File: config.mk
export PLATFORM = ihp-sg13g2
export DESIGN_NAME = wts_channel_mixer_tdm
export DESIGN_NICKNAME = d
export VERILOG_FILES = /design/src/rtl/wts_mixer_pkg.sv /design/src/rtl/wts_channel_mixer_tdm_mac.sv /design/src/rtl/wts_channel_mixer_tdm.sv
export SDC_FILE = /design/constraint.sdc
export NUM_CORES = 1
export LEC_CHECK = 0
export BUFFER_PORTS_ARGS = -buffer_cell sg13g2_buf_2
export CORE_MARGIN = 24
export CORE_UTILIZATION = 45
export CTS_CLUSTER_DIAMETER = 200
export DETAILED_ROUTE_END_ITERATION = 6
export GPL_TIMING_DRIVEN = 0
export PLACE_DENSITY = 0.7
export SLEW_MARGIN = 10
export SYNTH_ARGS = -nofsm -noshare
export SYNTH_HDL_FRONTEND = slang
export SYNTH_SLANG_ARGS = --single-unit
File: constraint.sdc
create_clock -name clk -period 3.4 [get_ports clk]
set_input_delay 0.34 -clock clk [delete_from_list [all_inputs] [get_ports clk]]
set_output_delay 0.34 -clock clk [all_outputs]
set_load 0.005 [all_outputs]
File: src/rtl/wts_mixer_pkg.sv
// Shared types and helpers for the time-multiplexed channel mixer.
package wts_mixer_pkg;

  typedef enum logic [1:0] {
    IDLE  = 2'd0,
    SCAN  = 2'd1,
    DRAIN = 2'd2,
    DONE  = 2'd3
  } mixer_state_t;

  // Accumulator width that cannot overflow when every channel contributes its
  // largest product.
  function automatic int acc_w(int num_ch, int sample_w, int vol_w);
    return sample_w + vol_w + 1 + $clog2(num_ch);
  endfunction

  // Clip (or wrap) a scaled sum to out_w signed bits, then flip the MSB to get
  // offset binary. The caller keeps the low out_w bits of the result.
  function automatic logic [31:0] to_offset_binary(logic signed [63:0] s,
                                                   int out_w, bit saturate);
    logic signed [63:0] hi;
    logic signed [63:0] lo;
    logic signed [63:0] c;
    hi = (64'sd1 <<< (out_w - 1)) - 64'sd1;
    lo = -(64'sd1 <<< (out_w - 1));
    c  = s;
    if (saturate) begin
      if (s > hi)      c = hi;
      else if (s < lo) c = lo;
    end
    return c[31:0] ^ (32'd1 << (out_w - 1));
  endfunction

endpackage

File: src/rtl/wts_channel_mixer_tdm_mac.sv
// One mix accumulator: clear, conditional multiply-add, and final scale/clip
// into a registered offset-binary output.
module wts_mixer_mac
  import wts_mixer_pkg::*;
#(
  parameter int SAMPLE_W = 8,
  parameter int VOL_W    = 4,
  parameter int ACC_W    = 17,
  parameter int OUT_W    = 12,
  parameter int SATURATE = 1
) (
  input  logic                clk,
  input  logic                nreset,
  input  logic                clr_i,
  input  logic                cap_i,
  input  logic                en_i,
  input  logic [SAMPLE_W-1:0] sample_i,
  input  logic [VOL_W-1:0]    volume_i,
  input  logic                load_i,
  input  logic [3:0]          shift_i,
  input  logic                mute_i,
  output logic [OUT_W-1:0]    out_o
);

  localparam int PROD_W = SAMPLE_W + VOL_W + 1;
  localparam logic [OUT_W-1:0] MID = {1'b1, {(OUT_W-1){1'b0}}};

  logic signed [PROD_W-1:0] prod;
  logic signed [ACC_W-1:0]  acc_q, acc_d, scaled;
  logic [OUT_W-1:0]         out_q, out_d;

  // Multiply-add and output formatting for the next clock edge.
  always_comb begin
    // NOTE: every combinational output gets a default first so no path leaves it unassigned (no latch).
    acc_d  = acc_q;
    out_d  = out_q;
    prod   = PROD_W'($signed(sample_i)) * PROD_W'($signed({1'b0, volume_i}));
    scaled = acc_q >>> shift_i;
    if (clr_i)              acc_d = '0;
    else if (cap_i && en_i) acc_d = acc_q + ACC_W'(prod);
    if (load_i) begin
      out_d = mute_i ? MID
                     : OUT_W'(to_offset_binary(64'(scaled), OUT_W, SATURATE != 0));
    end
  end

  // Accumulator and output registers; reset parks the output at midpoint.
  always_ff @(posedge clk) begin
    // NOTE: state registers use non-blocking assignments so all flops update together at the edge.
    if (!nreset) begin
      acc_q <= '0;
      out_q <= MID;
    end else begin
      acc_q <= acc_d;
      out_q <= out_d;
    end
  end

  assign out_o = out_q;

endmodule

File: src/rtl/wts_channel_mixer_tdm.sv
// Time-multiplexed stereo mixer: scans channels over a shared select bus,
// accumulates volume-scaled samples per side and emits offset-binary results.
module wts_channel_mixer_tdm
  import wts_mixer_pkg::*;
#(
  parameter int NUM_CH      = 12,
  parameter int SAMPLE_W    = 8,
  parameter int VOL_W       = 4,
  parameter int OUT_W       = 12,
  parameter int SRC_LATENCY = 2,
  parameter int SATURATE    = 1
) (
  input  logic                      clk,
  input  logic                      nreset,
  input  logic                      sample_tick,
  input  logic [3:0]                master_shift,
  input  logic                      mute,
  input  logic                      overrun_clr,
  output logic [$clog2(NUM_CH)-1:0] ch_sel,
  input  logic [SAMPLE_W-1:0]       ch_sample,
  input  logic [VOL_W-1:0]          ch_volume,
  input  logic [1:0]                ch_enable,
  output logic                      busy,
  output logic                      out_valid,
  output logic [OUT_W-1:0]          left_out,
  output logic [OUT_W-1:0]          right_out,
  output logic                      overrun
);

  localparam int SEL_W = $clog2(NUM_CH);
  localparam int ACC_W = acc_w(NUM_CH, SAMPLE_W, VOL_W);
  localparam logic [SEL_W-1:0] LAST_CH = SEL_W'(NUM_CH - 1);

  mixer_state_t     state_q, state_d;
  logic [SEL_W-1:0] ch_sel_q, ch_sel_d;
  logic [2:0]       drain_q, drain_d;
  logic [3:0]       shift_q, shift_d;
  logic             mute_q, mute_d;
  logic             overrun_q, overrun_d;
  logic             valid_q;
  logic             start, load, in_scan, cap_valid;

  // Next-state, channel counter and frame-setup decode.
  always_comb begin
    state_d  = state_q;
    ch_sel_d = ch_sel_q;
    drain_d  = drain_q;
    shift_d  = shift_q;
    mute_d   = mute_q;
    start    = 1'b0;
    load     = 1'b0;
    case (state_q)
      IDLE: if (sample_tick) begin
        start    = 1'b1;
        shift_d  = master_shift;
        mute_d   = mute;
        ch_sel_d = '0;
        state_d  = SCAN;
      end
      SCAN: if (ch_sel_q == LAST_CH) begin
        ch_sel_d = '0;
        drain_d  = '0;
        state_d  = (SRC_LATENCY == 0) ? DONE : DRAIN;
      end else begin
        ch_sel_d = ch_sel_q + 1'b1;
      end
      DRAIN: if (drain_q == 3'(SRC_LATENCY - 1)) state_d = DONE;
             else drain_d = drain_q + 3'd1;
      DONE: begin
        load    = 1'b1;
        state_d = IDLE;
      end
      default: state_d = IDLE;
    endcase
    // A tick while busy is dropped but recorded; the set beats a same-cycle clear.
    overrun_d = overrun_q;
    if (sample_tick && state_q != IDLE) overrun_d = 1'b1;
    else if (overrun_clr)               overrun_d = 1'b0;
  end

  // FSM and control registers.
  always_ff @(posedge clk) begin
    if (!nreset) begin
      state_q   <= IDLE;
      ch_sel_q  <= '0;
      drain_q   <= '0;
      shift_q   <= '0;
      mute_q    <= 1'b0;
      overrun_q <= 1'b0;
      valid_q   <= 1'b0;
    end else begin
      state_q   <= state_d;
      ch_sel_q  <= ch_sel_d;
      drain_q   <= drain_d;
      shift_q   <= shift_d;
      mute_q    <= mute_d;
      overrun_q <= overrun_d;
      valid_q   <= load;
    end
  end

  assign in_scan = (state_q == SCAN);

  // Capture-valid tag follows ch_sel through the same latency as the engines.
  generate
    if (SRC_LATENCY == 0) begin : g_no_pipe
      assign cap_valid = in_scan;
    end else begin : g_pipe
      logic [SRC_LATENCY-1:0] pipe_q;
      // Shift the scan flag along so data arrives tagged in the right cycle.
      always_ff @(posedge clk) begin
        if (!nreset) pipe_q <= '0;
        else         pipe_q <= (pipe_q << 1) | SRC_LATENCY'(in_scan);
      end
      assign cap_valid = pipe_q[SRC_LATENCY-1];
    end
  endgenerate

  wts_mixer_mac #(
    .SAMPLE_W(SAMPLE_W), .VOL_W(VOL_W), .ACC_W(ACC_W),
    .OUT_W(OUT_W), .SATURATE(SATURATE)
  ) u_mac_left (
    .clk(clk), .nreset(nreset), .clr_i(start), .cap_i(cap_valid),
    .en_i(ch_enable[0]), .sample_i(ch_sample), .volume_i(ch_volume),
    .load_i(load), .shift_i(shift_q), .mute_i(mute_q), .out_o(left_out)
  );

  wts_mixer_mac #(
    .SAMPLE_W(SAMPLE_W), .VOL_W(VOL_W), .ACC_W(ACC_W),
    .OUT_W(OUT_W), .SATURATE(SATURATE)
  ) u_mac_right (
    .clk(clk), .nreset(nreset), .clr_i(start), .cap_i(cap_valid),
    .en_i(ch_enable[1]), .sample_i(ch_sample), .volume_i(ch_volume),
    .load_i(load), .shift_i(shift_q), .mute_i(mute_q), .out_o(right_out)
  );

  assign ch_sel    = ch_sel_q;
  assign busy      = (state_q != IDLE);
  assign out_valid = valid_q;
  assign overrun   = overrun_q;

endmodule

File: ihp-sg13g2_excerpts/config.mk
# Some lines of ihp-sg13g2/config.mk
# The design's config.mk overrides what is set with ?=.
export DONT_USE_CELLS += \
sg13g2_lgcp_1 \
sg13g2_sighold \
sg13g2_slgcp_1 \
sg13g2_dfrbp_2
export IO_PLACER_V ?= Metal2
export IO_PLACER_H ?= Metal3
export CORE_MARGIN ?= 17.5
export PLACE_DENSITY ?= 0.65
export MIN_ROUTING_LAYER    ?= Metal2
export MAX_ROUTING_LAYER    ?= Metal5
File: ihp-sg13g2_excerpts/tech.lef
# Some lines of ihp-sg13g2/lef/sg13g2_tech.lef
LAYER Metal1
  TYPE ROUTING ;
  DIRECTION HORIZONTAL ;
  PITCH 0.42 ;
  WIDTH 0.16 ;
END Metal1
LAYER Metal2
  TYPE ROUTING ;
  DIRECTION VERTICAL ;
  PITCH 0.48 ;
  WIDTH 0.20 ;
END Metal2
LAYER Metal3
  TYPE ROUTING ;
  DIRECTION HORIZONTAL ;
  PITCH 0.42 ;
  WIDTH 0.20 ;
END Metal3
LAYER Metal4
  TYPE ROUTING ;
  DIRECTION VERTICAL ;
  PITCH 0.48 ;
  WIDTH 0.20 ;
END Metal4
LAYER Metal5
  TYPE ROUTING ;
  DIRECTION HORIZONTAL ;
  PITCH 0.42 ;
  WIDTH 0.20 ;
END Metal5
# Some lines of ihp-sg13g2/lef/sg13g2_stdcell.lef
SITE CoreSite
  CLASS CORE ;
  SIZE 0.48 BY 3.78 ;
END CoreSite
File: ihp-sg13g2_excerpts/setRC.tcl
# Some lines of ihp-sg13g2/setRC.tcl
# kohm/um and pF/um, for estimates until the routed wires are extracted.
set_layer_rc -layer Metal2 -resistance 2.53519E-03 -capacitance 1.69121E-04
set_layer_rc -layer Metal3 -resistance 1.54329E-03 -capacitance 1.82832E-04
set_layer_rc -layer Metal4 -resistance 6.31424E-04 -capacitance 1.66454E-04
set_layer_rc -layer Metal5 -resistance 6.84051E-04 -capacitance 8.57431E-05
set_wire_rc -signal -resistance 2.07259E-03 -capacitance 1.73072E-04
set_wire_rc -clock -resistance 2.48603E-03 -capacitance 1.44812E-04
File: ihp-sg13g2_excerpts/cells.lib
/* Parts of the Liberty data used for synthesis and timing (excerpt, values as in the source).
   Cells: for some kinds of gate, the type with the most instances after synthesis of the first run.
   Some cells of the worst setup path after synthesis of the first run are included. Some of that
   path's arcs have their delay table, in full. Of an arc's conditions, only those that set its
   delay on the path are kept. The other tables are samples, cut to their first index points.
   Everything else is left out. */
/* ihp-sg13g2/lib/sg13g2_stdcell_typ_1p20V_25C.lib */
library (sg13g2_stdcell_typ_1p20V_25C) {
  delay_model : table_lookup;
  capacitive_load_unit (1,pf);
  leakage_power_unit : "1pW";
  time_unit : "1ns";
  voltage_unit : "1V";
  nom_temperature : 25;
  nom_voltage : 1.2;
  operating_conditions (sg13g2_stdcell_typ_1p20V_25C) {
    process : 1;
    temperature : 25;
    voltage : 1.2;
  }
  power_lut_template (POWER_7x7ds1) {
    variable_1 : input_transition_time;
    variable_2 : total_output_net_capacitance;
  }
  lu_table_template (TIMING_DELAY_7x7ds1) {
    variable_1 : input_net_transition;
    variable_2 : total_output_net_capacitance;
  }
  cell (sg13g2_buf_1) {
    area : 7.2576;
    cell_leakage_power : 110.317;
    pin (X) {
      direction : "output";
      function : "A";
      timing () {
        related_pin : "A";
        timing_sense : positive_unate;
        timing_type : combinational;
        cell_fall (TIMING_DELAY_7x7ds1) {
          index_1 ("0.0186, 0.0966, 0.174, 0.3294, 0.6408, 1.263, 2.5074");
          index_2 ("0.001, 0.0234, 0.039, 0.0648, 0.108, 0.18, 0.3");
          values ( \
            "0.0526983, 0.107891, 0.142774, 0.200168, 0.296146, 0.455843, 0.722237", \
            "0.0854813, 0.142136, 0.177085, 0.234525, 0.330515, 0.491617, 0.756459", \
            "0.105421, 0.163464, 0.198522, 0.256115, 0.352066, 0.511884, 0.778005", \
            "0.132725, 0.194589, 0.229552, 0.287209, 0.383192, 0.54323, 0.809102", \
            "0.16867, 0.237272, 0.27227, 0.32979, 0.425438, 0.585066, 0.851331", \
            "0.212305, 0.292907, 0.329177, 0.387075, 0.482603, 0.641712, 0.908017", \
            "0.262584, 0.362418, 0.402889, 0.463657, 0.559591, 0.719389, 0.985341" \
          );
        }
      }
    }
    pin (A) {
      direction : "input";
      capacitance : 0.00226339;
      rise_capacitance : 0.00229273;
      fall_capacitance : 0.00223405;
    }
  }
  cell (sg13g2_mux2_1) {
    area : 18.144;
    pin (X) {
      direction : "output";
      function : "(!S*A0)+(S*A1)";
      timing () {
        related_pin : "S";
        timing_sense : negative_unate;
        timing_type : combinational;
        when : "(A0 * !A1)";
        cell_fall (TIMING_DELAY_7x7ds1) {
          index_1 ("0.0186, 0.0966, 0.174, 0.3294, 0.6408, 1.263, 2.5074");
          index_2 ("0.001, 0.0234, 0.039, 0.0648, 0.108, 0.18, 0.3");
          values ( \
            "0.138607, 0.204684, 0.240811, 0.299048, 0.395457, 0.555442, 0.821987", \
            "0.171992, 0.237997, 0.274246, 0.332492, 0.428918, 0.58914, 0.855724", \
            "0.193266, 0.259153, 0.295551, 0.353757, 0.450214, 0.610351, 0.876965", \
            "0.223782, 0.289763, 0.326061, 0.384371, 0.480781, 0.640974, 0.90745", \
            "0.268417, 0.334422, 0.370815, 0.429111, 0.525507, 0.685743, 0.952196", \
            "0.330238, 0.396961, 0.433315, 0.491585, 0.588106, 0.748273, 1.01484", \
            "0.412935, 0.481315, 0.517845, 0.576458, 0.672935, 0.833431, 1.0999" \
          );
        }
      }
    }
    pin (A0) {
      direction : "input";
      capacitance : 0.00278055;
      rise_capacitance : 0.00282301;
      fall_capacitance : 0.00273808;
    }
    pin (A1) {
      direction : "input";
      capacitance : 0.00288461;
      rise_capacitance : 0.0029269;
      fall_capacitance : 0.00284232;
    }
    pin (S) {
      direction : "input";
      capacitance : 0.00505031;
      rise_capacitance : 0.00509659;
      fall_capacitance : 0.00500403;
    }
  }
  cell (sg13g2_nor2_1) {
    area : 7.2576;
    cell_leakage_power : 82.9235;
    pin (Y) {
      direction : "output";
      function : "!(A+B)";
      internal_power () {
        related_pin : "B";
        rise_power (POWER_7x7ds1) {
          index_1 ("0.0186, 0.0966, 0.174");
          index_2 ("0.001, 0.0234, 0.039");
          values ( \
            "0.00214703, 0.00254861, 0.00255102", \
            "0.00206685, 0.00230515, 0.00233929", \
            "0.00221496, 0.00228389, 0.00230219" \
          );
        }
      }
    }
    pin (A) {
      direction : "input";
      capacitance : 0.00304068;
      rise_capacitance : 0.00301218;
      fall_capacitance : 0.00306918;
    }
    pin (B) {
      direction : "input";
      capacitance : 0.00291906;
      rise_capacitance : 0.00299277;
      fall_capacitance : 0.00284534;
    }
  }
  cell (sg13g2_o21ai_1) {
    area : 9.072;
    cell_leakage_power : 126.64;
    pin (Y) {
      direction : "output";
      function : "!((A1+A2)*B1)";
      internal_power () {
        related_pin : "B1";
        rise_power (POWER_7x7ds1) {
          index_1 ("0.0186, 0.0966");
          index_2 ("0.001, 0.0234");
          values ( \
            "0.00172614, 0.00224959", \
            "0.00156982, 0.00200902" \
          );
        }
      }
    }
    pin (A1) {
      direction : "input";
      capacitance : 0.00337155;
      rise_capacitance : 0.00346418;
      fall_capacitance : 0.00327892;
    }
    pin (A2) {
      direction : "input";
      capacitance : 0.0033406;
      rise_capacitance : 0.00352754;
      fall_capacitance : 0.00315366;
    }
    pin (B1) {
      direction : "input";
      capacitance : 0.00320963;
      rise_capacitance : 0.00329962;
      fall_capacitance : 0.00311964;
    }
  }
}
After elaboration in Yosys (flattened, before gate mapping)
Index checks and enable logic that the tools add are counted.
Widths: inputs -> output; s select.
{"block": "word_totals", "wordCells": 72, "out_inout_bits": 31, "reg_bits": 76}
{"block": "op_classes", "order_cmp": 4, "reduce_logical": 13, "n_mul": 1, "n_mux": 23, "shift": 2, "add_sub_neg": 4, "n_eq_ne": 9, "n_bitwise": 4}
{"op": "$mux 12", "n": 8}
{"op": "$add 17x13->17", "n": 2}
{"op": "$gt 17x12->1 const B", "n": 2}
{"op": "$lt 17x12->1 const B", "n": 2}
{"op": "$sshr 17x4->17", "n": 2}
{"op": "$mul 8x5->13", "n": 1}
{"op": "$mux 4", "n": 2}
{"op": "$pmux 2 s4", "n": 1}
{"op": "$pmux 4 s2", "n": 1}
{"op": "$reduce_bool 2->1", "n": 4}
{"op": "$mux 2", "n": 3}
{"op": "$mux 3", "n": 2}
{"op": "$ne 2x2->1 const B", "n": 3}
{"op": "$pmux 3 s2", "n": 1}
{"op": "$reduce_and 3->1", "n": 2}
{"op": "$mux 1", "n": 5}
{"op": "$add 4x1->4 const B", "n": 1}
{"op": "$eq 2x2->1 const B", "n": 2}
{"op": "$eq 4x4->1 const B", "n": 1}
{"op": "$reduce_and 2->1", "n": 2}
{"op": "$add 3x1->3 const B", "n": 1}
{"op": "$eq 3x1->1 const B", "n": 1}
{"op": "$logic_and 1x1->1", "n": 3}
{"op": "$not 1->1", "n": 3}
{"op": "5 further kinds", "n": 5}

Depth between registers and ports, before layout
Gate-level depths: netlist of the first run.
{"block": "logic_depth", "word_depth": 7, "mapped_depth": 23, "mapped_depth_nobuf": 16}

Cells and area by module
A second synthesis of the first run with hierarchy kept.
{"block": "unflattened", "cells_unflattened": 1563, "hier_area_um2": 18934.7}
{"module": "wts_mixer_mac", "cells_per_inst": 737, "n_inst": 2, "area_per_inst_um2": 8684.5}
{"module": "wts_channel_mixer_tdm", "cells_per_inst": 89, "n_inst": 1, "area_per_inst_um2": 1565.7}

Least setup slack after synthesis of the first run
OpenSTA, ideal clock, no wires.
{"block": "synth_path", "path_kind": "input-to-reg", "start": "input ch_volume[3]", "end": "register u_mac_left.acc_q[16]", "slack_ns": 0.391, "stages": 22, "required_time_ns": 3.278, "t_arrival_ns": 2.888, "path_cell_list": "buf_8 buf_8 buf_2 a22oi_1 nor2_1 a22oi_1 xnor2_1 mux2_1 a221oi_1 a221oi_1 buf_1 nor3_1 o21ai_1 and3_1 a221oi_1 buf_1 nor4_1 or4_1 buf_2 nor2b_1 a21oi_1 mux2_1"}
{"block": "synth_via", "elab_chain_len": 2}
{"item": "start, declared", "line_no": "wts_channel_mixer_tdm.sv:21", "source": "input logic [VOL_W-1:0] ch_volume,"}
{"item": "$mul 8x5->13", "line_no": "wts_channel_mixer_tdm_mac.sv:37", "source": "prod = PROD_W'($signed(sample_i)) * PROD_W'($signed({1'b0, volume_i}));"}
{"item": "$add 17x13->17", "line_no": "wts_channel_mixer_tdm_mac.sv:40", "source": "else if (cap_i && en_i) acc_d = acc_q + ACC_W'(prod);"}
{"item": "end signal, assigned", "line_no": "wts_channel_mixer_tdm_mac.sv:51", "source": "acc_q <= '0;"}
{"item": "end signal, assigned", "line_no": "wts_channel_mixer_tdm_mac.sv:54", "source": "acc_q <= acc_d;"}
{"item": "end, declared", "line_no": "wts_channel_mixer_tdm_mac.sv:29", "source": "logic signed [ACC_W-1:0] acc_q, acc_d, scaled;"}
No other way between the ends.
A chain may end at the register's enable or synchronous reset.

Final worst setup path of the first run
{"block": "layout_path", "start": "input ch_sample[0]", "end": "register u_mac_right.acc_q[13]"}
{"block": "layout_via", "elab_chain_len": 2}
{"item": "start, declared", "line_no": "wts_channel_mixer_tdm.sv:20", "source": "input logic [SAMPLE_W-1:0] ch_sample,"}
{"item": "$mul 8x5->13", "line_no": "wts_channel_mixer_tdm_mac.sv:37"}
{"item": "$add 17x13->17", "line_no": "wts_channel_mixer_tdm_mac.sv:40"}
{"item": "end signal, assigned", "line_no": "wts_channel_mixer_tdm_mac.sv:51"}
{"item": "end signal, assigned", "line_no": "wts_channel_mixer_tdm_mac.sv:54"}
{"item": "end, declared", "line_no": "wts_channel_mixer_tdm_mac.sv:29"}
No other way between the ends.

Use of the excerpt's cells after synthesis of the first run
{"cell": "nor2_1", "n": 120, "total_area_um2": 870.9}
{"cell": "o21ai_1", "n": 95, "total_area_um2": 861.8}
{"cell": "buf_1", "n": 83, "total_area_um2": 602.4}
{"cell": "mux2_1", "n": 66, "total_area_um2": 1197.5}
{"cell": "types not in the excerpt (30)", "n": 680, "total_area_um2": 10300.8}
{"cell": "all cells", "n": 1044, "total_area_um2": 13833.4}

Worst setup path after synthesis of the first run, arc by arc
OpenSTA, ideal clock, no wires.
{"block": "synth_path_start", "path_kind": "input-to-reg", "input_arrival_ns": 0.3400}
{"cell": "buf_8", "arc": "A->X", "edges": "fall->fall", "input_transition_ns": 0.0000, "fanout": 6, "load_cap_pF": 0.0248, "cell_delay_ns": 0.0625}
{"cell": "buf_8", "arc": "A->X", "edges": "fall->fall", "input_transition_ns": 0.0243, "fanout": 10, "load_cap_pF": 0.0329, "cell_delay_ns": 0.0770}
{"cell": "buf_2", "arc": "A->X", "edges": "fall->fall", "input_transition_ns": 0.0280, "fanout": 10, "load_cap_pF": 0.0286, "cell_delay_ns": 0.1026}
{"cell": "a22oi_1", "arc": "B2->Y", "edges": "fall->rise", "input_transition_ns": 0.0559, "fanout": 2, "load_cap_pF": 0.0059, "cell_delay_ns": 0.0921}
{"cell": "nor2_1", "arc": "B->Y", "edges": "rise->fall", "input_transition_ns": 0.0933, "fanout": 1, "load_cap_pF": 0.0030, "cell_delay_ns": 0.0489}
{"cell": "a22oi_1", "arc": "B2->Y", "edges": "fall->rise", "input_transition_ns": 0.0314, "fanout": 3, "load_cap_pF": 0.0116, "cell_delay_ns": 0.1167}
{"cell": "xnor2_1", "arc": "A->Y", "edges": "rise->rise", "input_transition_ns": 0.1371, "fanout": 4, "load_cap_pF": 0.0160, "cell_delay_ns": 0.1858}
{"cell": "mux2_1", "arc": "S->X", "edges": "rise->fall", "input_transition_ns": 0.1700, "fanout": 3, "load_cap_pF": 0.0089, "cell_delay_ns": 0.2154}
{"cell": "a221oi_1", "arc": "B2->Y", "edges": "fall->rise", "input_transition_ns": 0.0526, "fanout": 1, "load_cap_pF": 0.0029, "cell_delay_ns": 0.1371}
{"cell": "a221oi_1", "arc": "B1->Y", "edges": "rise->fall", "input_transition_ns": 0.1076, "fanout": 1, "load_cap_pF": 0.0022, "cell_delay_ns": 0.0860}
{"cell": "buf_1", "arc": "A->X", "edges": "fall->fall", "input_transition_ns": 0.0707, "fanout": 7, "load_cap_pF": 0.0221, "cell_delay_ns": 0.1274}
{"cell": "nor3_1", "arc": "B->Y", "edges": "fall->rise", "input_transition_ns": 0.0763, "fanout": 1, "load_cap_pF": 0.0035, "cell_delay_ns": 0.1121}
{"cell": "o21ai_1", "arc": "A1->Y", "edges": "rise->fall", "input_transition_ns": 0.0940, "fanout": 2, "load_cap_pF": 0.0055, "cell_delay_ns": 0.0931}
{"cell": "and3_1", "arc": "B->X", "edges": "fall->fall", "input_transition_ns": 0.0590, "fanout": 1, "load_cap_pF": 0.0030, "cell_delay_ns": 0.0898}
{"cell": "a221oi_1", "arc": "B2->Y", "edges": "fall->rise", "input_transition_ns": 0.0239, "fanout": 1, "load_cap_pF": 0.0023, "cell_delay_ns": 0.1208}
{"cell": "buf_1", "arc": "A->X", "edges": "rise->rise", "input_transition_ns": 0.0988, "fanout": 9, "load_cap_pF": 0.0297, "cell_delay_ns": 0.1675}
{"cell": "nor4_1", "arc": "A->Y", "edges": "rise->fall", "input_transition_ns": 0.1294, "fanout": 1, "load_cap_pF": 0.0025, "cell_delay_ns": 0.0779}
{"cell": "or4_1", "arc": "B->X", "edges": "fall->fall", "input_transition_ns": 0.0514, "fanout": 1, "load_cap_pF": 0.0026, "cell_delay_ns": 0.1986}
{"cell": "buf_2", "arc": "A->X", "edges": "fall->fall", "input_transition_ns": 0.0408, "fanout": 7, "load_cap_pF": 0.0303, "cell_delay_ns": 0.1110}
{"cell": "nor2b_1", "arc": "B_N->Y", "edges": "fall->fall", "input_transition_ns": 0.0586, "fanout": 1, "load_cap_pF": 0.0030, "cell_delay_ns": 0.0809}
{"cell": "a21oi_1", "arc": "A2->Y", "edges": "fall->rise", "input_transition_ns": 0.0249, "fanout": 1, "load_cap_pF": 0.0051, "cell_delay_ns": 0.0813}
{"cell": "mux2_1", "arc": "S->X", "edges": "rise->fall", "input_transition_ns": 0.0723, "fanout": 1, "load_cap_pF": 0.0014, "cell_delay_ns": 0.1629}
{"block": "synth_capture", "t_arrival_ns": 2.8875, "required_time_ns": 3.2783, "slack_ns": 0.3907}

==> out/metrics.cfg, run 1 <==
[status]
status = finished, violations left
violations = fanout limit

[timing]
drv_fanout = 1
tightestPinTransition_ps = 337
slew_headroom_pct = 86.6
fin_hold_ws_ps = 265
tns_ps = 0
finalCriticalPeriod_ps = 3290
setup_ws_ps = 105
min_period_over_period_pct = 96.9
final_max_slew_viol_count = 0
finalHoldViolCount = 0
setup_viol = 0
skew_ps = 8.57
rsz0062_at_grt = true
fmax_mhz = 303

[floorplan]
core_area_mm2 = 0.0298
initial_core_util_pct = 46.4
io_pins = 54
die_area_mm2 = 0.0499
die_w_um = 223
die_h_um = 223
tap_cells = 0
rows = 45

[drt]
wl_mm = 30.6
route.vias.total = 8047
antenna_left = 0
post_drt_wl_per_cell_um = 23.7
first_pass_iters = 5
avgViaCountPerCell = 6.23
drcViolationCount = 0
first_iter_violations = 557

[cells_and_area]
drive_gt1_share_pct = 9.14
final-seq-area_mm2 = 0.00372
n_fill_cell = 1738
multi_input_area_mm2 = 0.00899
synthToLayoutAreaGrowth_pct = 19.0
final_common_cell = buf_1
final_cell_mix = buf_1, nor2_1, o21ai_1, nand2_1
antennaDiodeCount = 0
finalNetCount = 1312
fin_area_mm2 = 0.0165

[grt]
grt_util_metal4_pct = 0.164
antenna_found_initial = 0
grt_overflow_total = 0
busiest_layer = Metal2
use_metal2_pct = 19.7
grt_pass1_wl_mm = 47.8
grt_pass1_vias = 7643
grt_usage_pct = 7.83
metal3_usage_pct = 12.3
grt_max_degree = 17

[power]
power_w = 0.00291
cellLeakagePower_nw = 910
p_per_area_mw_per_mm2 = 177
ir_worst_vdd_v = 0.00610

[logic_synthesis]
synth_warnings = 1
synth.avg_cell_area_um2 = 13.3
ys_seq_elements = 76
synth_cell_types = 34
synth.yosys.seq_area_share_pct = 26.9
netlist_instances = 1044
synthTopCellsByArea = dfrbpq_1, mux2_1, nor2_1, o21ai_1, xnor2_1
synth_top_area_share_pct = 26.9
syn_area_mm2 = 0.0138
synth_top_area_cell = dfrbpq_1

[worst_hold_path]
hold_path.class = reg -> reg

[clock_network]
cts_sinks = 76
cts_buffers = 17
cts_hold_buf = 0
clk_path_buf_depth = 2
h-tree-depth = 4
cts_tree = built
clockRootBuffer = buf_8
cts.reportedPaths.clkPinSlew_ps = 30
insertion_delay_ps = 300

[setup_path]
crit_path_end_kind = register
critPathKind = in -> reg
worstPathArrival_ps = 3450
worstPathMaxFanout = 8
cp-start-kind = input port
required_ps = 3560

[job]
max-cap-violations = 0

[placed_design]
dp_hpwl_mm = 24.2
placed_cell_area_mm2 = 0.0152
place.gp.congestion = 0.515
io_buffer_count = 48
dpl_worst_slack_ps = -609

## logic make-up (layout without fill, tap and decap cells)
family | Yosys count | count (layout) | share of synthesized area (%)
AND/OR/NAND/NOR | 422 | 422 | 26.9
AO/OA/AOI/OAI | 255 | 255 | 18.9
buffers and inverters | 146 | 318 | 8.30
multiplexers | 78 | 78 | 12.0
flip-flops | 76 | 76 | 26.9
XOR/XNOR | 66 | 66 | 6.93
other | 1 | 76 | 0.0525
## through the flow
| stage | utilization (%) | instances |
|---|---|---|
| CTS | 54.0 | 1256 |
| global placement | 49.7 | 1167 |
| finish | 55.3 | 1291 |
| detailed placement | 51.1 | 1225 |
| global route | 55.3 | 1291 |
| floorplan | - | 1119 |
## what timing repair did
action / CTS / global route
pin swaps: 4 / 32
setup buffers: 10 / 35
endpoints found under the setup margin: 12 / 16
gates resized for setup: 5 / 27
## layout make-up
| type | count | area share (%) |
|---|---|---|
| inverter | 41 | 1.37 |
| tie | 76 | 3.35 |
| clock buffer | 17 | 4.55 |
| sequential | 76 | 22.6 |
| clock inverter | 4 | 0.132 |
| multi-input combinational | 821 | 54.6 |
| buffer | 105 | 5.83 |
| timing repair buffer | 151 | 7.59 |
## report_power, final
| group | internal, W | switching, W |
|---|---|---|
| combinational | 0.000288 | 0.000374 |
| sequential | 0.00122 | 0.00000427 |
| clock | 0.000707 | 0.000312 |
| total | 0.00222 | 0.000691 |
## synthesized netlist by cell type (all sizes together)
library cell  count
a21o             24
a21oi            73
a221oi           27
a22oi            36
and2             41
and3             14
and4              4
buf             105
dfrbpq           76
inv              41
mux2             66
mux4             12
nand2            83
nand2b           21
nand3            32
nand3b           19
nand4            16
nor2            120
nor2b            15
nor3             21
nor4             11
o21ai            95
or2              10
or3               9
or4               6
tiehi             1
xnor2            49
xor2             17
## path summary, 6_finish.rpt
check,start,end,slack [ps],cells past startpoint
setup / recovery,ch_sample[0],u_mac_right.acc_q[13]$_SDFFE_PP0P_,110,25
hold / removal,g_pipe.pipe_q[0]$_SDFF_PN0_,g_pipe.pipe_q[1]$_SDFF_PN0_,270,1
setup reg to reg,u_mac_right.acc_q[0]$_SDFFE_PP0P_,u_mac_right.acc_q[13]$_SDFFE_PP0P_,500,20
hold reg to reg,g_pipe.pipe_q[0]$_SDFF_PN0_,g_pipe.pipe_q[1]$_SDFF_PN0_,270,1
## metal layers
| layer | vias up | routed length [um] |
|---|---|---|
| Metal1 | 4137 | - |
| Metal4 | 2 | 1630 |
| Metal2 | 3623 | 15900 |
| Metal5 | - | 10 |
| Metal3 | 285 | 13000 |
## sequential cells by signal, summed over array words and instances (netlist names)
signal             count
u_mac_left.acc_q      17
u_mac_right.acc_q     17
u_mac_left.out_o      12
u_mac_right.out_o     12
ch_sel                 4
shift_q                4
drain_q                3
g_pipe.pipe_q          2
state_q                2
mute_q                 1
out_valid              1
overrun                1
## worst max-delay path, stage by stage
cell	delay (ps)
buf_8	50
buf_2	110
buf_2	100
buf_2	130
buf_1	120
buf_2	140
nand2_1	110
nor3_1	120
a221oi_1	60
buf_2	110
o21ai_1	160
a22oi_1	90
o21ai_1	200
o21ai_1	180
o21ai_1	190
nand3_1	150
buf_8	120
a22oi_1	130
a221oi_1	100
nor4_1	190
or4_1	140
buf_4	100
a22oi_1	70
or3_1	150
a21oi_1	80
(Power assumes the default switching activity.)
==> inputs of run 2 (changes only) <==
Settings changed: CORE_UTILIZATION 45 to 31, PLACE_DENSITY 0.7 to 0.54.
==> run 2 against run 1 <==
Compared with the run above:
- the flow still finishes with violations (fanout limit)
- flip-flop and latch count unchanged
- sequential power about the same
- via count decreased by 2.6%
- count of clock-buffer cells in the layout unchanged
- global-route usage decreased by 1.8 points
- routed wire length increased by 2.0%
- worst hold slack got worse by 3.3 ps
- design area decreased by 0.80%
- register-to-register slack improved by 60 ps
- die area increased by 35%
- non-clock buffer count decreased by 14
==> out/metrics.cfg, run 2 (synthesis gave the netlist of run 1 again) <==
[status]
status = finished, violations left  ; unchanged
violations = fanout limit  ; unchanged

[cells_and_area]
layout.cells.non_filler = 1277  ; was 1291
top_regs = u_mac_left.acc_q: 17 flops, u_mac_right.acc_q: 17 flops  ; unchanged
finalNetCount = 1298  ; was 1312
final_cell_mix = buf_1, nor2_1, o21ai_1, buf_2, nand2_1  ; was buf_1, nor2_1, o21ai_1, nand2_1
final_common_cell = buf_1  ; unchanged
drive_gt1_share_pct = 9.55  ; was 9.14%
synthToLayoutAreaGrowth_pct = 18.1  ; was 19.0%
fin_util_pct = 37.2  ; was 55.3%
antennaDiodeCount = 0  ; unchanged

[placed_design]
io_buffer_count = 48  ; unchanged
place.gp.congestion = 0.480  ; was 0.515
dpl_worst_slack_ps = -560  ; was -609 ps
dp.cells = 1225  ; unchanged
dp_hpwl_mm = 25.4  ; was 24.2 mm

[floorplan]
die_h_um = 259  ; was 223 um
rows = 55  ; was 45
die_w_um = 259  ; was 223 um
core_area_mm2 = 0.0439  ; was 0.0298 mm2
initial_core_util_pct = 31.5  ; was 46.4%
io_pins = 54  ; unchanged
die_area_mm2 = 0.0672  ; was 0.0499 mm2
tap_cells = 0  ; unchanged

[timing]
finalHoldViolCount = 0  ; unchanged
fmax_mhz = 312  ; was 303 MHz
rsz0062_at_grt = true  ; unchanged
setup_ws_ps = 197  ; was 105 ps
finalCriticalPeriod_ps = 3200  ; was 3290 ps
min_period_over_period_pct = 94.2  ; was 96.9%
setup_viol = 0  ; unchanged
skew_ps = 9.30  ; was 8.57 ps
slew_headroom_pct = 85.9  ; was 86.6%
drv_fanout = 1  ; unchanged
tightestPinTransition_ps = 353  ; was 337 ps
final_max_slew_viol_count = 0  ; unchanged

[clock_network]
cts.reportedPaths.clkPinSlew_ps = 30  ; about the same
clk_path_buf_depth = 2  ; unchanged
clockRootBuffer = buf_8  ; unchanged
h-tree-depth = 4  ; unchanged
cts_tree = built  ; unchanged
cts_sinks = 76  ; unchanged
insertion_delay_ps = 300  ; about the same
cts_buffers = 17  ; unchanged

[grt]
antenna_found_initial = 0  ; unchanged
grt_pass1_vias = 7588  ; was 7643
grt_pass1_wl_mm = 48.2  ; was 47.8 mm
grt_overflow_total = 0  ; unchanged
grt_usage_pct = 5.99  ; was 7.83%
grt_max_degree = 17  ; unchanged

[setup_path]
cp-start-kind = input port  ; unchanged
worstPathMaxFanout = 8  ; unchanged
crit_path_end_kind = register  ; unchanged
required_ps = 3570  ; was 3560 ps
critPathKind = in -> reg  ; unchanged
worstPathArrival_ps = 3370  ; was 3450 ps

[drt]
first_iter_violations = 354  ; was 557
route.vias.total = 7835  ; was 8047
post_drt_wl_per_cell_um = 24.4  ; was 23.7 um
drcViolationCount = 0  ; unchanged
antenna_left = 0  ; unchanged
avgViaCountPerCell = 6.14  ; was 6.23
first_pass_iters = 5  ; unchanged
wl_mm = 31.2  ; was 30.6 mm

[power]
ir_worst_vdd_v = 0.00351  ; was 0.00610 V
cellLeakagePower_nw = 1780  ; was 910 nW
p_per_area_mw_per_mm2 = 176  ; was 177 mW/mm2

[job]
max-cap-violations = 0  ; unchanged

[worst_hold_path]
hold_path.class = reg -> reg  ; unchanged

==> run 2: final timing paths <==
| check | slack [ps] | to | from | depth (start not counted) |
|---|---|---|---|---|
| setup / recovery | 200 | u_mac_left.acc_q[11]$_SDFFE_PP0P_ | ch_volume[3] | 28 |
| hold / removal | 260 | g_pipe.pipe_q[1]$_SDFF_PN0_ | g_pipe.pipe_q[0]$_SDFF_PN0_ | 1 |
| setup reg to reg | 560 | u_mac_right.acc_q[11]$_SDFFE_PP0P_ | u_mac_right.acc_q[0]$_SDFFE_PP0P_ | 20 |
| hold reg to reg | 260 | g_pipe.pipe_q[1]$_SDFF_PN0_ | g_pipe.pipe_q[0]$_SDFF_PN0_ | 1 |
==> run 2: final cells by class <==
class	instances	area, um2
sequential	76	3720
timing repair buffer	137	1140
tie	76	552
fill	2922	27600
inverter	41	225
multi-input combinational	821	8990
clock inverter	4	21.8
buffer	105	940
clock buffer	17	749
==> run 2: through the flow <==
stage	hold WS, ps	cell area, um2	total power (W)	setup TNS [ps]
4_1_cts	239	16100	0.00287	0
3_5_place_dp	255	15200	0.00183	-6200
5_1_grt	243	16300	0.00301	-51.9
3_3_place_gp	253	14800	0.00180	-873
2_1_floorplan	249	14400	0.00169	0
6_report	262	16300	0.00288	0
==> run 2: worst max-delay path: stages <==
cell,delay [ps]
buf_8,70
buf_8,70
buf_2,110
buf_2,110
buf_4,110
a22oi_1,120
nor2_1,60
a22oi_1,150
buf_1,120
buf_1,70
buf_1,60
buf_1,60
buf_1,60
buf_1,60
nand2_1,60
a21oi_2,140
xnor2_1,170
or2_1,110
mux2_1,120
nand3_1,80
buf_2,120
a221oi_1,210
nor4_1,90
or4_1,240
buf_4,120
xor2_1,110
or3_1,140
a21oi_1,70
==> run 2: timing repair <==
item	in CTS	in global routing
hold buffers	0	0
resized for setup	2	31
setup endpoints to repair	12	15
pin swaps	5	24
setup buffers	6	25
==> run 2: where the power goes <==
group | internal, W | switching (W) | total (W)
clock | 0.000707 | 0.000312 | 0.00102
combinational | 0.000272 | 0.000362 | 0.000634
sequential | 0.00122 | 0.00000421 | 0.00123
total | 0.00220 | 0.000678 | 0.00288
==> run 2: layer usage <==
metal	global-route usage, %	wire length [um]	vias up
Metal5	0	0	-
Metal3	9.72	14100	152
Metal1	-	-	4106
Metal4	0.0824	974	0
Metal2	14.7	16100	3577
==> inputs of run 3 (changes only) <==
--- a/config.mk
+++ b/config.mk
@@ -8,9 +8,10 @@
 export BUFFER_PORTS_ARGS = -buffer_cell sg13g2_buf_2
 export CORE_MARGIN = 24
-export CORE_UTILIZATION = 31
+export CORE_UTILIZATION = 63
 export CTS_CLUSTER_DIAMETER = 200
 export DETAILED_ROUTE_END_ITERATION = 6
 export GPL_TIMING_DRIVEN = 0
-export PLACE_DENSITY = 0.54
+export MAX_ROUTING_LAYER = Metal4
+export PLACE_DENSITY = 0.91
 export SLEW_MARGIN = 10
 export SYNTH_ARGS = -nofsm -noshare
==> constraint.sdc (replaced) <==
create_clock -name clk -period 3.4 [get_ports clk]
set_input_delay 0 -clock clk [delete_from_list [all_inputs] [get_ports clk]]
set_output_delay 0 -clock clk [all_outputs]
set_load 0.005 [all_outputs]
==> run 3 against run 2 <==
Compared with the run above:
- the run still ends with fanout limit unresolved
- design area down 0.86%
- clock skew down 1.7 ps
- global-route usage up 9.4 points
- maximum frequency up 0.43%
- count of clock-buffer cells in the layout unchanged
- largest power group unchanged
==> out/metrics.cfg, run 3 (synthesis gave the netlist of run 1 again) <==
[grt]
grt_pass1_wl_mm = 51.0  ; was 48.2 mm
grt_pass1_vias = 7820  ; was 7588
grt_usage_pct = 15.4  ; was 5.99%
grt_max_degree = 17  ; unchanged
antenna_found_initial = 0  ; unchanged
grt_overflow_total = 0  ; unchanged

[clock_network]
cts_buffers = 17  ; unchanged
clk_path_buf_depth = 2  ; unchanged
insertion_delay_ps = 300  ; about the same
cts.reportedPaths.clkPinSlew_ps = 30  ; about the same
clockRootBuffer = buf_8  ; unchanged
cts_tree = built  ; unchanged
cts_sinks = 76  ; unchanged
h-tree-depth = 4  ; unchanged

[placed_design]
io_buffer_count = 48  ; unchanged
place.gp.congestion = 0.671  ; was 0.480
dp_hpwl_mm = 24.0  ; was 25.4 mm
dp.cells = 1225  ; unchanged
placed_cell_area_mm2 = 0.0152  ; unchanged

[timing]
skew_ps = 7.61  ; was 9.30 ps
min_period_over_period_pct = 93.8  ; was 94.2%
finalCriticalPeriod_ps = 3190  ; was 3200 ps
tightestPinTransition_ps = 373  ; was 353 ps
final_max_slew_viol_count = 0  ; unchanged
setup_viol = 0  ; unchanged
tns_ps = 0  ; unchanged
fmax_mhz = 314  ; was 312 MHz
slew_headroom_pct = 85.1  ; was 85.9%
finalHoldViolCount = 0  ; unchanged
drv_fanout = 1  ; unchanged

[setup_path]
required_ps = 3580  ; was 3570 ps
critPathKind = in -> reg  ; unchanged
worstPathMaxFanout = 8  ; unchanged
startpoint = ch_volume[2]  ; was ch_volume[3]
regToRegEndpoint = u_mac_right.acc_q[12]$_SDFFE_PP0P_  ; was u_mac_right.acc_q[11]$_SDFFE_PP0P_
slowest_stage = or4_1  ; unchanged
crit_buf_inv = 9  ; was 13
cp_top_family = buffers and inverters  ; unchanged
worstReg2RegStart = u_mac_right.acc_q[0]$_SDFFE_PP0P_  ; unchanged
crit_path_end_kind = register  ; unchanged
r2r_setup_slack_ps = 420  ; was 560 ps
cp-start-kind = input port  ; unchanged
crit_path_max_incr_delay_ps = 220  ; was 240 ps
rr_worst_depth = 19  ; was 20
worstPathArrival_ps = 3370  ; about the same
path_common_cell = buf_2  ; was buf_1

[floorplan]
initial_core_util_pct = 65.1  ; was 31.5%
die_h_um = 196  ; was 259 um
io_pins = 54  ; unchanged
tap_cells = 0  ; unchanged
rows = 38  ; was 55
die_area_mm2 = 0.0385  ; was 0.0672 mm2
core_area_mm2 = 0.0212  ; was 0.0439 mm2
die_w_um = 196  ; was 259 um

[power]
ir_worst_vdd_v = 0.00362  ; was 0.00351 V
p_per_area_mw_per_mm2 = 178  ; was 176 mW/mm2
cellLeakagePower_nw = 421  ; was 1780 nW

[drt]
drcViolationCount = 0  ; unchanged
route.metal4.wl_mm = 3.72  ; was 974 um
avgViaCountPerCell = 6.66  ; was 6.14
route.vias.total = 8397  ; was 7835
post_drt_wl_per_cell_um = 25.5  ; was 24.4 um
wl_metal2_mm = 15.9  ; was 16.1 mm
antenna_left = 0  ; unchanged
wl_metal3_mm = 12.5  ; was 14.1 mm
top_layer_used = Metal4  ; unchanged
first_iter_violations = 720  ; was 354
first_pass_iters = 5  ; unchanged
wl_mm = 32.1  ; was 31.2 mm

[worst_hold_path]
worstHoldEndpoint = u_mac_left.acc_q[2]$_SDFFE_PP0P_  ; was g_pipe.pipe_q[1]$_SDFF_PN0_
hp-start = ch_enable[0]  ; was g_pipe.pipe_q[0]$_SDFF_PN0_
holdPathStages = 5  ; was 1
hold_path.class = in -> reg  ; was reg -> reg

[cells_and_area]
drive_gt1_share_pct = 7.53  ; was 9.55%
finalNetCount = 1282  ; was 1298
fin_area_mm2 = 0.0162  ; was 0.0163 mm2
top_regs = u_mac_left.acc_q: 17 flops, u_mac_right.acc_q: 17 flops  ; unchanged
n_fill_cell = 920  ; was 2922
final-seq-area_mm2 = 0.00372  ; unchanged
multi_input_area_mm2 = 0.00896  ; was 0.00899 mm2
layout.cells.non_filler = 1261  ; was 1277
final_cell_mix = buf_1, nor2_1, o21ai_1, nand2_1  ; was buf_1, nor2_1, o21ai_1, buf_2, nand2_1
synthToLayoutAreaGrowth_pct = 17.1  ; was 18.1%
antennaDiodeCount = 0  ; unchanged
final_common_cell = buf_1  ; unchanged

[job]
max-cap-violations = 0  ; unchanged

[status]
violations = fanout limit  ; unchanged
status = finished, violations left  ; unchanged

[run 3: cell types whose count changed in the layout (fill, tap and decap cells not counted), moves of 4 or more]
cell | before | now
buf_4 | 9 | 4
buf_2 | 78 | 63
buf_1 | 148 | 144
dlygate4sd3_1 | 0 | 8
nand2_2 | 6 | 2
nand2_1 | 77 | 81
[run 3: worst max-delay path by stage]
stage	end	cells past startpoint
finish	u_mac_left.acc_q[16]$_SDFFE_PP0P_	25
global route	u_mac_right.acc_q[16]$_SDFFE_PP0P_	24
CTS	u_mac_left.acc_q[16]$_SDFFE_PP0P_	25
detailed placement	u_mac_left.acc_q[11]$_SDFFE_PP0P_	25
global placement	u_mac_left.acc_q[16]$_SDFFE_PP0P_	22
floorplan	u_mac_left.acc_q[16]$_SDFFE_PP0P_	22
[run 3: metal layers]
layer / vias up / global-route usage, %
Metal5: - / -
Metal4: 0 / 1.61
Metal3: 570 / 15.2
Metal2: 3750 / 29.4
Metal1: 4077 / -
[run 3: where the power goes]
group	switching, W	total [W]	internal [W]
clock	0.000313	0.00102	0.000707
sequential	0.00000454	0.00123	0.00122
combinational	0.000369	0.000629	0.000260
[run 3: final cells by class]
cell class,instances,area share (%)
multi-input combinational,821,55.3
sequential,76,23.0
timing repair buffer,121,6.45
buffer,105,5.71
clock buffer,17,4.63
tie,76,3.41
inverter,41,1.38
clock inverter,4,0.134
[run 3: stage by stage]
| step | setup WS, ps | power, W | util, % | hold slack [ps] |
|---|---|---|---|---|
| floorplan | 731 | 0.00169 | - | 114 |
| global placement | 248 | 0.00179 | 69.8 | 226 |
| detailed placement | -248 | 0.00183 | 71.7 | 228 |
| CTS | 57.0 | 0.00286 | 76.0 | 71.7 |
| global route | -0.0557 | 0.00299 | 76.3 | 74.9 |
| finish | 211 | 0.00288 | 76.3 | 95.1 |
[run 3: what timing repair did]
item / CTS / global route
hold buffers: 8 / 0
hold endpoints to repair: 9 / 0
setup endpoints to repair: 0 / 12
gates resized for setup: 0 / 3
setup buffers: 0 / 7
[run 3: worst min-delay path: stages]
cell and delay (ps):
buf_2 70, nand2_1 120, nor3_1 70, xnor2_1 70, nor2_1 30
